## config.mk

```make
export PLATFORM = ihp-sg13g2
export DESIGN_NAME = clk_div_ctrl
export DESIGN_NICKNAME = d
export VERILOG_FILES = /design/src/rtl/clk_div_pkg.sv /design/src/rtl/clk_div_counter.sv /design/src/rtl/clk_div_ctrl.sv
export SDC_FILE = /design/constraint.sdc
export NUM_CORES = 1
export LEC_CHECK = 0
export ABC_AREA = 1
export BUFFER_PORTS_ARGS = -buffer_cell sg13g2_buf_2
export CORE_ASPECT_RATIO = 1.4
export CORE_UTILIZATION = 33
export CTS_CLUSTER_SIZE = 7
export DETAILED_ROUTE_END_ITERATION = 8
export GPL_TIMING_DRIVEN = 0
export PLACE_DENSITY = 0.55
export SETUP_SLACK_MARGIN = 0.1
export SLEW_MARGIN = 5
export SYNTH_ARGS = -nofsm -noshare
export SYNTH_HDL_FRONTEND = slang
export SYNTH_SLANG_ARGS = --single-unit
export TNS_END_PERCENT = 10
```

## constraint.sdc

```tcl
create_clock -name clk -period 3 [get_ports clk]
set_clock_uncertainty 0.2 [all_clocks]
set_input_delay 0.15 -clock clk [delete_from_list [all_inputs] [get_ports clk]]
set_output_delay 0.15 -clock clk [all_outputs]
set_load 0.1 [all_outputs]
```

## src/rtl/clk_div_pkg.sv

```systemverilog
// ---------------------------------------------------------------------------
// clk_div_pkg
//   Shared definitions for the programmable clock divider controller.
//   state_t : controller states
//     IDLE  - stopped, out_clk low
//     RUN   - dividing
//     PEND  - dividing, new ratio held until the period ends
//     DRAIN - enable dropped, finishing the current period
//   DIV_MIN : smallest legal divide ratio
// ---------------------------------------------------------------------------
package clk_div_pkg;

  typedef enum logic [1:0] {
    IDLE  = 2'd0,
    RUN   = 2'd1,
    PEND  = 2'd2,
    DRAIN = 2'd3
  } state_t;

  localparam int unsigned DIV_MIN = 2;

endpackage

```

## src/rtl/clk_div_counter.sv

```systemverilog
// ---------------------------------------------------------------------------
// clk_div_counter
//   Period counter for the clock divider. Counts 0 .. cur_div-1 while active
//   and produces registered out_clk / tick aligned with the counter value.
//   Ports:
//     clk, rst_n  source clock, asynchronous active-low reset
//     active      controller is in a counting state this cycle
//     run_next    controller will be in a counting state next cycle
//     cur_div     ratio in effect this cycle (defines the wrap point)
//     div_next    ratio in effect next cycle (defines next out_clk/tick)
//     wrap        last cycle of the current period (combinational)
//     out_clk     divided clock, high floor(div/2), low ceil(div/2) cycles
//     tick        high during the last cycle of each period
// ---------------------------------------------------------------------------
module clk_div_counter #(
  parameter int DIV_W = 8
) (
  input  logic             clk,
  input  logic             rst_n,
  input  logic             active,
  input  logic             run_next,
  input  logic [DIV_W-1:0] cur_div,
  input  logic [DIV_W-1:0] div_next,
  output logic             wrap,
  output logic             out_clk,
  output logic             tick
);

  localparam logic [DIV_W-1:0] ONE = DIV_W'(1);

  logic [DIV_W-1:0] cnt_reg;
  logic [DIV_W-1:0] cnt_next;
  logic             out_clk_reg;
  logic             tick_reg;

  assign wrap = active && (cnt_reg == (cur_div - ONE));

  // Counter restarts at 0 on wrap, when leaving IDLE, and whenever stopped.
  always_comb begin
    cnt_next = '0;
    if (run_next && active && !wrap) begin
      cnt_next = cnt_reg + ONE;
    end
  end

  // out_clk/tick are computed from the next counter value and next ratio so
  // the registered outputs always match the registered counter: no runts when
  // the ratio switches at a period boundary.
  always_ff @(posedge clk or negedge rst_n) begin
    if (!rst_n) begin
      cnt_reg     <= '0;
      out_clk_reg <= 1'b0;
      tick_reg    <= 1'b0;
    end else begin
      cnt_reg     <= cnt_next;
      out_clk_reg <= run_next && (cnt_next < (div_next >> 1));
      tick_reg    <= run_next && (cnt_next == (div_next - ONE));
    end
  end

  assign out_clk = out_clk_reg;
  assign tick    = tick_reg;

endmodule

```

## src/rtl/clk_div_ctrl.sv

```systemverilog
// ---------------------------------------------------------------------------
// clk_div_ctrl
//   Run-time programmable, glitch-free integer clock divider controller.
//   Ratio changes and enable/disable only take effect on period boundaries.
//   Ports:
//     clk, rst_n  source clock, asynchronous active-low reset
//     en          1 = run, 0 = stop after the current period
//     cfg_valid   new ratio offered on cfg_div
//     cfg_div     requested ratio (legal 2 .. 2**DIV_W-1)
//     cfg_ready   ratio can be accepted this cycle (IDLE or RUN)
//     cfg_err     one-cycle pulse after an accepted illegal ratio (<2)
//     cur_div     ratio currently in effect
//     out_clk     divided clock, registered
//     tick        one-cycle pulse in the last cycle of each period
//     busy        controller not IDLE
// ---------------------------------------------------------------------------
module clk_div_ctrl
  import clk_div_pkg::*;
#(
  parameter int DIV_W       = 8,
  parameter int DEFAULT_DIV = 8
) (
  input  logic             clk,
  input  logic             rst_n,
  input  logic             en,
  input  logic             cfg_valid,
  input  logic [DIV_W-1:0] cfg_div,
  output logic             cfg_ready,
  output logic             cfg_err,
  output logic [DIV_W-1:0] cur_div,
  output logic             out_clk,
  output logic             tick,
  output logic             busy
);

  localparam logic [DIV_W-1:0] DIV_MIN_W = DIV_W'(DIV_MIN);
  localparam logic [DIV_W-1:0] DIV_RST   = DIV_W'(DEFAULT_DIV);

  state_t           state_reg,   state_next;
  logic [DIV_W-1:0] cur_div_reg, cur_div_next;
  logic [DIV_W-1:0] pend_div_reg, pend_div_next;
  logic             cfg_err_reg, cfg_err_next;

  logic wrap;
  logic xfer;
  logic legal;

  assign cfg_ready = (state_reg == IDLE) || (state_reg == RUN);
  assign xfer      = cfg_valid && cfg_ready;
  assign legal     = (cfg_div >= DIV_MIN_W);

  always_comb begin
    state_next    = state_reg;
    cur_div_next  = cur_div_reg;
    pend_div_next = pend_div_reg;
    cfg_err_next  = xfer && !legal;

    case (state_reg)
      IDLE: begin
        if (xfer && legal) cur_div_next = cfg_div;
        if (en) state_next = RUN;
      end

      RUN: begin
        if (xfer && legal && !wrap) begin
          // Mid-period request: hold it and switch at the next wrap.
          pend_div_next = cfg_div;
          state_next    = PEND;
        end else begin
          // On the wrap cycle the new ratio can apply to the next period
          // directly.
          if (xfer && legal) cur_div_next = cfg_div;
          // Enable dropping on the wrap cycle means the current period is
          // already complete, so stop now rather than drain another one.
          if (!en) state_next = wrap ? IDLE : DRAIN;
        end
      end

      PEND: begin
        if (wrap) begin
          cur_div_next = pend_div_reg;
          state_next   = en ? RUN : IDLE;
        end
      end

      DRAIN: begin
        if (en)        state_next = RUN;
        else if (wrap) state_next = IDLE;
      end

      default: state_next = IDLE;
    endcase
  end

  always_ff @(posedge clk or negedge rst_n) begin
    if (!rst_n) begin
      state_reg    <= IDLE;
      cur_div_reg  <= DIV_RST;
      pend_div_reg <= '0;
      cfg_err_reg  <= 1'b0;
    end else begin
      state_reg    <= state_next;
      cur_div_reg  <= cur_div_next;
      pend_div_reg <= pend_div_next;
      cfg_err_reg  <= cfg_err_next;
    end
  end

  clk_div_counter #(
    .DIV_W (DIV_W)
  ) u_counter (
    .clk      (clk),
    .rst_n    (rst_n),
    .active   (state_reg != IDLE),
    .run_next (state_next != IDLE),
    .cur_div  (cur_div_reg),
    .div_next (cur_div_next),
    .wrap     (wrap),
    .out_clk  (out_clk),
    .tick     (tick)
  );

  assign cfg_err = cfg_err_reg;
  assign cur_div = cur_div_reg;
  assign busy    = (state_reg != IDLE);

endmodule
```

==> results of run 1 <==
## cell families (layout without fill, tap and decap cells)
family	count (synthesis)	in the layout	share of synthesized area
and+or+nand+nor	154	154	0.350
AOI/OAI and AO/OA	39	39	0.104
muxes	3	3	0.0153
DFF	29	29	0.400
xor gates and xnor gates	13	13	0.0532
buffers and inverters	48	118	0.0777
## worst max-delay path, cell delays in order (launching register included)
cell and delay (ns):
dfrbpq_2 0.22, nor2_2 0.11, nand3_1 0.16, buf_1 0.11, nand3_1 0.04, nand2_1 0.05
nor2_1 0.07, nand2_1 0.07, nor2_2 0.08, nand3_1 0.15, nand3_1 0.07, buf_4 0.13
nand3_1 0.09, buf_4 0.10, inv_1 0.04, nor2_1 0.04, nor2_2 0.16, nand3_1 0.18
nand2_1 0.06, nand2_1 0.07, xnor2_1 0.10, nor2_1 0.10, nand2_1 0.07, nor2_1 0.07
## per-layer routing
layer	track usage	up-vias	routed length, µm
Metal5	0	-	15
Metal4	0.00101	3	459
Metal3	0.0676	53	2670
Metal2	0.171	858	4390
Metal1	-	1078	-
## layout by cell type (no fill, tap or decap), types with 3 or more instances in the layout
cell type / netlist / routed
nand2_1: 76 / 74
inv_1: 44 / 47
nor2_1: 29 / 29
dfrbpq_1: 29 / 28
buf_2: 0 / 26
nand3_1: 20 / 20
o21ai_1: 20 / 20
buf_1: 2 / 20
buf_4: 1 / 13
xnor2_1: 11 / 11
a21oi_1: 11 / 11
dlygate4sd3_1: 0 / 11
a22oi_1: 8 / 8
nor3_1: 7 / 6
nor2_2: 5 / 5
nand4_1: 5 / 5
nand2_2: 2 / 4
nor2b_1: 3 / 3
nand2b_1: 3 / 3
mux2_1: 3 / 3
## cell type report
class | instances | area [µm²] | area share
Buffer | 3 | 29.0 | 0.00675
Inverter | 45 | 247 | 0.0574
Clock inverter | 3 | 16.3 | 0.00380
Sequential cell | 29 | 1420 | 0.331
Timing Repair Buffer | 58 | 590 | 0.137
Multi-Input combinational cell | 209 | 1870 | 0.434
Clock buffer | 9 | 131 | 0.0304
## final timing paths
check                                     to       startpoint  slack [ns]  depth (start not counted)
max                           u_counter.tick       cur_div[1]        0.31                         23
min                          pend_div_reg[4]  pend_div_reg[4]         0.1                          2
max reg2reg                   u_counter.tick       cur_div[1]        0.31                         23
min reg2reg                  pend_div_reg[4]  pend_div_reg[4]         0.1                          2
max in group asynchronous  u_counter.out_clk            rst_n        2.12                          3
min in group asynchronous         cur_div[2]            rst_n        0.15                          2
## repair_timing
item / CTS / global route
hold buffers: 11 / 0
setup buffers: 2 / 15
resized for setup: 0 / 4
endpoints found under the hold margin: 10 / 0
pin swaps: 0 / 5
setup endpoints to repair: 1 / 2
## power groups by stage
stage,registers [mW],clock network [mW],logic (mW)
after CTS,0.831,0.219,1.25
after global placement,0.834,0,1.21
after detailed placement,0.836,0,1.24
after global routing,0.847,0.238,1.47
after floorplan,0.985,0,0.806
final,0.829,0.210,1.33
==> key figures, run 1 <==
STA
  • Final Hold Vio Count: 0
  • Hold slack: 0.0956 ns
  • Count of pins over their slew limit: 0
  • Period utilization: 0.897
  • Final TNS setup: 0 ns
  • Max-fanout violation count: 0
  • Unrepaired setup endpoints after global routing: no
  • Setup ws final: roughly 0.31 ns
  • Final setup vio count: 0
  • Minimum clock period: 2.69 ns
  • FMAX: 372 MHz
  • Slew HR: 0.892
  • Pin slew with the least headroom to its limit: between 0.2 and 0.3 ns

Power
  • Switch share: 0.443
  • Gate power share: 0.562
  • Clock power frac: 0.088
  • Peak VDD IR: 3580 µV
  • P_sw: 1.05 mW
  • PD cells: 551 nW/µm²
  • Total power: 2.37 mW
  • Static leakage: 403 nW
  • Internal power: 1.32 mW
  • Register share of total power: 0.349

Synthesis
  • Post-synth top area share: 0.400
  • Post-synthesis sequential area ratio: 0.400
  • #FFs+latches synth: 29
  • Syn Std Cell Area: 3550 µm²
  • Synth Warn #: 1
  • Cell taking the most area after synthesis: dfrbpq_1
  • Synth area leaders: dfrbpq_1 (40%), nand2_1 (16%), inv_1 (6.7%)
  • Netlist cell types: 24
  • Most instantiated cells after synthesis: nand2_1 (76), inv_1 (44), dfrbpq_1 (29), nor2_1 (29)
  • Post-synthesis area per instance: 12.4 µm²
  • Synth Instances: approximately 290
  • Synth Flop Type: dfrbpq_1
  • Top-count cell post-synth: nand2_1
  • Mapped Nets: 298

GRT
  • Global-route wire length before repair: 11600 µm
  • Gr ovfl total: 0
  • Gr usage total: 0.0557
  • Pin count of the biggest net entering global routing: 9
  • Initial antenna violation count: 0
  • Vias in the first global route: 1797

Drt
  • DRT antenna net count: 0
  • 1st-iter DRT viols: 83
  • Per-cell routed wire length: 21.2 µm
  • Final wirelength: 7540 µm
  • Drc violations: 0
  • DR vias/cell: 5.60
  • Pre-Repair DR Iteration Count: 4
  • Via count: 1992

Critical path
  • Req. time, crit path: 2.89 ns
  • Startpoint Class: register
  • Critical Path Fanout Max: 8
  • Crit. End Element: register
  • CP Data Arrival Time: between 2 and 3 ns
  • Crit Path Category: register to register

Flow run
  • Max cap viols: 0

Floorplanning
  • Core Box Area: between 10000 and 15000 µm²
  • Site Rows: 32
  • Well-Tap Cells: 0
  • DIE HEIGHT: 158 µm
  • Die W: 123 µm
  • Ports: 25
  • Initial core utilization: 0.336
  • DIE AREA: roughly 19000 µm²

Place
  • # placed instances: around 320
  • IO Port Bufs: 24
  • GPL Wtd Cong: roughly 0.45
  • Placed Instance Area: 3810 µm²
  • DP Wirelength: roughly 6000 µm
  • Worst slack at placement: around 0.017 ns

Finish
  • Area Overhead vs Synth: 21.2%
  • Nets: around 370
  • Fin util: 0.407
  • Finished Layout Cells: around 360
  • Fraction of layout cells with a size suffix above 1: 0.149
  • Filler instances: between 700 and 800
  • Final instance area: 4300 µm²
  • Ant diodes: 0

Clock tree
  • TritonCTS buffer count: 9
  • CTS tree: built
  • Clk pin slew, worst setup/hold paths: 0.04 ns
  • Clock root cell: buf_4
  • Clock tree buffer depth: 2
  • CTS H-Tree Depth: 3
  • Clk sink count: 29
  • Worst-Skew Late Latency: 0.22 ns

Status
  • Status: finished, final reports clean

Min path
  • Min-delay worst type: register to register
No activity file was read; power rests on OpenSTA's default activity.
==> inputs of run 2 (changes only) <==
ABC_AREA = 0   (was 1)
==> run 2 against run 1 <==
Setup slack worse by 0.028 ns. Critical path depth is 11 lower. Maximum frequency is 1.0% lower. Global-route usage is 0.44 points higher. Synthesized area is 3.7% higher. Utilization is 0.30 points higher. Die area is 2.7% higher. Largest power group unchanged.
==> key figures, run 2 <==
Finish
  • Area Overhead vs Synth: 19.7%
  • Finished Layout Cells: 321 (-9.8%)
  • Fin util: 0.410 (+0.00303)
  • Fraction of layout cells with a size suffix above 1: 0.143 (-0.00557)
  • Most frequent cells in the layout: buf_2 (29), dfrbpq_1 (29), inv_1 (26)
  • Filler instances: 707 (-1.5%)
  • Nets: 332 (-9.5%)
  • Ant diodes: 0 (unchanged)

Drt
  • Metal2 wire length: 4580 µm (+4.3%)
  • Drc violations: 0 (unchanged)
  • Metal4 WL: 490 µm (+6.8%)
  • DR vias/cell: 6.22 (+11%)
  • Pre-Repair DR Iteration Count: 4 (unchanged)
  • Per-cell routed wire length: 25.0 µm (+18%)
  • Final wirelength: 8030 µm (+6.5%)
  • 1st-iter DRT viols: 165 (+99%)
  • DRT antenna net count: 0 (unchanged)
  • Via count: 1996 (+0.20%)
  • Metal3 wire len: 2940 µm (+9.8%)

Flow run
  • Max cap viols: 0 (unchanged)

Min path
  • Min-delay worst type: input pin to register

STA
  • Max-fanout violation count: 0 (unchanged)
  • Hold slack: 0.0657 ns (-0.0299 ns)
  • Setup ws final: 0.281 ns (-0.0284 ns)
  • Pin slew with the least headroom to its limit: 0.421 ns (+0.150 ns)
  • FMAX: 368 MHz (-1.0%)
  • Minimum clock period: 2.72 ns (+0.0284 ns)
  • Unrepaired setup endpoints after global routing: yes
  • Count of pins over their slew limit: 0 (unchanged)
  • Slew HR: 0.832 (-0.0597)
  • Final TNS setup: 0 ns (unchanged)
  • Period utilization: 0.906 (+0.00948)
  • Final Hold Vio Count: 0 (unchanged)
  • Final setup vio count: 0 (unchanged)

Place
  • DP Wirelength: 6250 µm (+4.5%)
  • # placed instances: 282 (-11%)
  • IO Port Bufs: 24 (unchanged)
  • Worst slack at placement: 0.0144 ns (-0.00264 ns)
  • GPL Wtd Cong: 0.463 (+2.1%)

Power
  • Peak VDD IR: 4200 µV (+17%)
  • Static leakage: 412 nW (+2.3%)
  • Clock power frac: 0.093 (+0.005)
  • P_sw: 0.975 mW (-7.1%)
  • Switch share: 0.422 (-0.0211)
  • Internal power: 1.34 mW (+1.3%)
  • PD cells: 525 nW/µm² (-4.7%)
  • Register share of total power: 0.356 (+0.007)
  • Gate power share: 0.551 (-0.011)

Synthesis
  • Syn Std Cell Area: 3680 µm² (+3.7%)
  • Synth Flop Type: dfrbpq_1
  • #FFs+latches synth: 29 (unchanged)
  • Top-count cell post-synth: dfrbpq_1
  • Post-synth top area share: 0.386 (-0.0142)
  • Netlist cell types: 34 (+42%)
  • Synth area leaders: dfrbpq_1 (39%), xnor2_1 (5.1%), mux2_1 (4.9%)
  • Post-synthesis area per instance: 14.7 µm² (+19%)
  • Most instantiated cells after synthesis: dfrbpq_1 (29), inv_1 (23), nor2_1 (23), o21ai_1 (19), nand2_1 (14)
  • Synth Instances: 250 (-13%)
  • Post-synthesis sequential area ratio: 0.386 (-0.0142)
  • Cell taking the most area after synthesis: dfrbpq_1
  • Mapped Nets: 262 (-12%)
  • Synth Warn #: 1 (unchanged)

GRT
  • Vias in the first global route: 2018 (+12%)
  • Pin count of the biggest net entering global routing: 9 (unchanged)
  • Global-route wire length before repair: 13000 µm (+12%)
  • Gr usage total: 0.0601 (+0.00444)
  • Initial antenna violation count: 0 (unchanged)
  • Gr ovfl total: 0 (unchanged)

Clock tree
  • CTS tree: built
  • Clock root cell: buf_4
  • Clk sink count: 29 (unchanged)
  • Worst-Skew Late Latency: 0.23 ns (about the same)
  • TritonCTS buffer count: 9 (unchanged)
  • Clock tree buffer depth: 2 (unchanged)
  • CTS H-Tree Depth: 3 (unchanged)
  • Clk pin slew, worst setup/hold paths: 0.04 ns (about the same)

Critical path
  • Crit. End Element: register
  • Critical Path Fanout Max: 7 (-1)
  • Startpoint Class: register
  • Crit Path Category: register to register
  • CP Data Arrival Time: 2.63 ns (+0.05 ns)
  • Req. time, crit path: 2.91 ns (+0.02 ns)

Floorplanning
  • Site Rows: 32 (unchanged)
  • Initial core utilization: 0.343 (+0.00672)
  • Die W: 124 µm (+1.3%)
  • DIE HEIGHT: 160 µm (+1.4%)
  • Ports: 25 (unchanged)
  • DIE AREA: 19900 µm² (+2.7%)
  • Core Box Area: 10700 µm² (+1.6%)
  • Well-Tap Cells: 0 (unchanged)

Status
  • Status: finished, final reports clean
-- run 2: changes by cell type after synthesis, sizes merged, moves of 5 or more --
cell / previous run / this run
or2: 0 / 8
and2: 1 / 10
inv: 45 / 23
xor2: 2 / 7
and4: 0 / 6
nand3: 20 / 7
nand2: 78 / 14
mux2: 3 / 11
nor2: 34 / 24
a221oi: 0 / 11
nand2b: 3 / 9
-- run 2: final timing paths --
check                      slack [ns]            start                   end  depth (start not counted)
hold / removal                   0.07       cfg_div[6]            cur_div[6]                          3
setup reg to reg                 0.28       cur_div[3]        u_counter.tick                         12
hold reg to reg                  0.11  pend_div_reg[1]       pend_div_reg[1]                          2
setup / recovery                 0.28       cur_div[3]        u_counter.tick                         12
min in group asynchronous        0.23            rst_n               cfg_err                          3
max in group asynchronous        2.28            rst_n  u_counter.cnt_reg[0]                          3
-- run 2: repair_timing --
item                                    4_1_cts  5_1_grt
endpoints found under the hold margin        12        0
pin swaps                                     1        5
setup buffers                                 1       15
resized for setup                             0        0
endpoints found under the setup margin        1        2
gates cloned                                  0        0
hold buffers                                 11        0
-- run 2: layer usage --
metal / vias up / GRT usage / share of wire
Metal1: 1041 / - / -
Metal2: 892 / 0.177 / 0.57
Metal3: 61 / 0.0762 / 0.37
Metal4: 2 / 0 / 0.061
Metal5: - / 0 / 0.0031
-- run 2: power by group through the flow --
stage                     Combinational (mW)  Sequential, mW  Clock, mW
after CTS                               1.21           0.828      0.224
final                                   1.27           0.824      0.215
after global routing                    1.40           0.844      0.244
after floorplan                        0.788           0.965          0
after global placement                  1.18           0.832          0
after detailed placement                1.19           0.833          0
-- run 2: layout make-up --
cell class / count / area (µm²) / area share
buffer: 7 / 67.1 / 0.0152
clock buffer: 9 / 131 / 0.0297
clock inverter: 3 / 16.3 / 0.00371
inverter: 23 / 125 / 0.0284
multi-input combinational: 191 / 2070 / 0.469
sequential: 29 / 1420 / 0.322
timing repair buffer: 59 / 579 / 0.131
-- run 2: worst max-delay path: stages (launching register included) --
cell and delay, ns:
dfrbpq_1 0.26, nor2b_2 0.17, nand4_1 0.24, and2_1 0.14, a22oi_1 0.21, nand3_1 0.13, buf_4 0.11, a221oi_1 0.26
and4_1 0.27, nand3b_1 0.17, xor2_1 0.15, a221oi_1 0.22, nor4_2 0.07
-- run 2: logic make-up after synthesis --
group           Yosys count  synth area share
compound gates           54             0.158
xor+xnor                 20            0.0789
buf+inv                  30            0.0523
flops                    29             0.386
mux                      11            0.0547
simple gates            106             0.270
-- run 2: metrics by stage --
| stage | cell area, µm² | power, mW |
|---|---|---|
| floorplan | 3680 | 1.75 |
| global placement | 3900 | 2.01 |
| detailed placement | 3960 | 2.03 |
| CTS | 4290 | 2.26 |
| global route | 4410 | 2.48 |
| finish | 4410 | 2.31 |
==> inputs of run 3 (changes only) <==
CORE_UTILIZATION = 59   (was 33)
CTS_CLUSTER_DIAMETER = 80   (was default)
PLACE_DENSITY = 0.86   (was 0.55)
==> run 3 against run 2 <==
Flip-flop and latch count did not move. Via count grew 0.65%. Count of clock-buffer cells in the layout unchanged. Largest power group unchanged. Global-route usage increased by 2.4 points. Non-clock buffer count is 4 lower. Highest routed layer unchanged. Setup slack better by 0.050 ns. Critical path type unchanged. Final cell count down 1.2%. Sequential share of layout area increased by 0.13 points. Routed wire length is 6.9% lower. Critical endpoint is now u_counter.out_clk. Combinational power barely moved. First-iteration DRC count increased by 59%. Utilization rose by 32 points.
==> key figures, run 3 (synthesized netlist as in run 2, its figures left out) <==
GRT
  • Gr usage total: 0.0841 (+0.0240)
  • Vias in the first global route: 1883 (-6.7%)
  • Metal4 Use GR: 0.00353 (+0.00353)
  • Initial antenna violation count: 0 (unchanged)
  • Global-route wire length before repair: 11900 µm (-8.1%)
  • GRT Max-Usage Layer: Metal2
  • Pin count of the biggest net entering global routing: 9 (unchanged)
  • Metal2 Use GR: 0.252 (+0.0752)
  • Metal3 Usage GRT: 0.106 (+0.0296)
  • Gr ovfl total: 0 (unchanged)

Drt
  • Drc violations: 0 (unchanged)
  • DRT antenna net count: 0 (unchanged)
  • Per-cell routed wire length: 23.6 µm (-5.7%)
  • Pre-Repair DR Iteration Count: 4 (unchanged)
  • Final wirelength: 7480 µm (-6.9%)
  • DR vias/cell: 6.34 (+1.9%)
  • 1st-iter DRT viols: 262 (+59%)
  • Via count: 2009 (+0.65%)

STA
  • Pin slew with the least headroom to its limit: 0.319 ns (-0.102 ns)
  • Final setup vio count: 0 (unchanged)
  • Period utilization: 0.890 (-0.0166)
  • Max-fanout violation count: 0 (unchanged)
  • Setup ws final: 0.330 ns (+0.0497 ns)
  • Final TNS setup: 0 ns (unchanged)
  • Slew HR: 0.873 (+0.0407)
  • Count of pins over their slew limit: 0 (unchanged)
  • Hold slack: 0.113 ns (+0.0477 ns)
  • Final Hold Vio Count: 0 (unchanged)
  • FMAX: 375 MHz (+1.9%)
  • Minimum clock period: 2.67 ns (-0.0497 ns)
  • Unrepaired setup endpoints after global routing: no

Critical path
  • Cell family with most CP delay: compound AO/OA/AOI/OAI gates
  • Slowest stage cell, crit path: a221oi_1
  • Crit Path Category: register to register
  • CP Data Arrival Time: 2.55 ns (-0.08 ns)
  • Critical path origin: u_counter.cnt_reg[0]
  • Startpoint Class: register
  • CP cell instances: buf_2, buf_1, nand2b_1, mux2_1, a221oi_1, o21ai_1, buf_2, o21ai_1, buf_1, buf_1, buf_1, nor2_1, o21ai_1, nand2_1, a221oi_1, o21ai_1, a221oi_1
  • Reg2reg start: u_counter.cnt_reg[0]
  • Crit path depth: 17 (+5)
  • Req. time, crit path: 2.88 ns (-0.03 ns)
  • Buffers & Inverters on Critical Path: 6 (+5)
  • Critical Path Fanout Max: 8 (+1)
  • Path depth of the worst reg2reg path: 17 (+5)
  • Max incr delay on CP: 0.22 ns (-0.05 ns)
  • Crit. End Element: register

Min path
  • Hold Crit Start: pend_div_reg[1]
  • Hold Path Depth: 2 (-1)
  • Min-delay worst type: register to register

Clock tree
  • Clock tree buffer depth: 2 (unchanged)
  • TritonCTS buffer count: 9 (unchanged)
  • CTS tree: built
  • Worst-Skew Late Latency: 0.22 ns (about the same)
  • Clk sink count: 29 (unchanged)
  • CTS H-Tree Depth: 3 (unchanged)
  • Clk pin slew, worst setup/hold paths: 0.04 ns (about the same)
  • Clock root cell: buf_4

Power
  • Static leakage: 126 nW (-69%)
  • Register share of total power: 0.360 (+0.004)
  • Clock power frac: 0.091 (-0.002)
  • PD cells: 521 nW/µm² (-0.80%)
  • Internal power: 1.32 mW (-1.2%)
  • Switch share: 0.422 (about the same)
  • Gate power share: 0.548 (-0.003)
  • Peak VDD IR: 5850 µV (+39%)
  • P_sw: 0.964 mW (-1.2%)

Place
  • Worst slack at placement: 0.102 ns (+0.0874 ns)
  • DP Wirelength: 5800 µm (-7.3%)
  • GPL Wtd Cong: 0.487 (+5.2%)
  • IO Port Bufs: 24 (unchanged)

Finish
  • Most frequent cells in the layout: buf_2 (29), dfrbpq_1 (29), inv_1 (26)
  • Ant diodes: 0 (unchanged)
  • Area Overhead vs Synth: 19.2%
  • Nets: 328 (-1.2%)
  • Filler instances: 284 (-60%)
  • Fraction of layout cells with a size suffix above 1: 0.148 (+0.00496)

Floorplanning
  • Site Rows: 24 (-25%)
  • Well-Tap Cells: 0 (unchanged)
  • Ports: 25 (unchanged)
  • Die W: 102 µm (-18%)
  • Initial core utilization: 0.612 (+0.270)
  • DIE AREA: 13100 µm² (-34%)
  • Core Box Area: 6010 µm² (-44%)
  • DIE HEIGHT: 128 µm (-20%)

Status
  • Status: finished, final reports clean

Flow run
  • Max cap viols: 0 (unchanged)
==> run 3: changes by cell type in the layout (fill, tap and decap cells not counted) <==
cell / previous run / this run
buf_1: 24 / 20
nor4_1: 2 / 1
nor4_2: 1 / 2
==> run 3: repair_timing <==
item	CTS	global route
setup buffers	0	12
hold endpoints to repair	11	0
gates resized for setup	0	1
hold buffers	11	0
endpoints found under the setup margin	0	2
==> run 3: power by group through the flow <==
stage,combinational (mW),clock (mW),sequential [mW]
final,1.25,0.209,0.824
after global routing,1.36,0.227,0.837
after CTS,1.19,0.210,0.824
after detailed placement,1.18,0,0.828
after global placement,1.15,0,0.824
after floorplan,0.788,0,0.965
==> run 3: path summary, 6_finish.rpt <==
| check | endpoint | slack (ns) |
|---|---|---|
| worst min-delay path | pend_div_reg[1] | 0.11 |
| worst max register to register | u_counter.out_clk | 0.33 |
| min in group asynchronous | pend_div_reg[2] | 0.22 |
| worst max-delay path | u_counter.out_clk | 0.33 |
| worst min register to register | pend_div_reg[1] | 0.11 |
| max in group asynchronous | u_counter.out_clk | 2.25 |
==> run 3: layout make-up <==
class | count | area (µm²) | area share
Multi-Input combinational cell | 191 | 2080 | 0.474
Sequential cell | 29 | 1420 | 0.324
Timing Repair Buffer | 55 | 550 | 0.125
Clock buffer | 9 | 131 | 0.0298
Inverter | 23 | 125 | 0.0285
Buffer | 7 | 67.1 | 0.0153
Clock inverter | 3 | 16.3 | 0.00372
==> run 3: per-stage QoR <==
stage                     power (mW)  utilization  cell area, µm²  std cells
after floorplan                 1.75            -            3680        250
after global placement          1.97        0.649            3900        274
after detailed placement        2.01        0.658            3960        282
after CTS                       2.23        0.713            4280        305
after global routing            2.43        0.730            4390        317
final                           2.29        0.730            4390        317
==> run 3: worst min-delay path, stage by stage (launching register included) <==
cell and delay, ns:
dfrbpq_1 0.17, inv_1 0.05, o21ai_1 0.06
==> run 3: metal layers <==
metal | routed length [µm] | share of wire | vias up
Metal2 | 4270 | 0.57 | 897
Metal5 | 6 | 0.00080 | -
Metal4 | 509 | 0.068 | 4
Metal3 | 2690 | 0.36 | 77
Metal1 | - | - | 1031
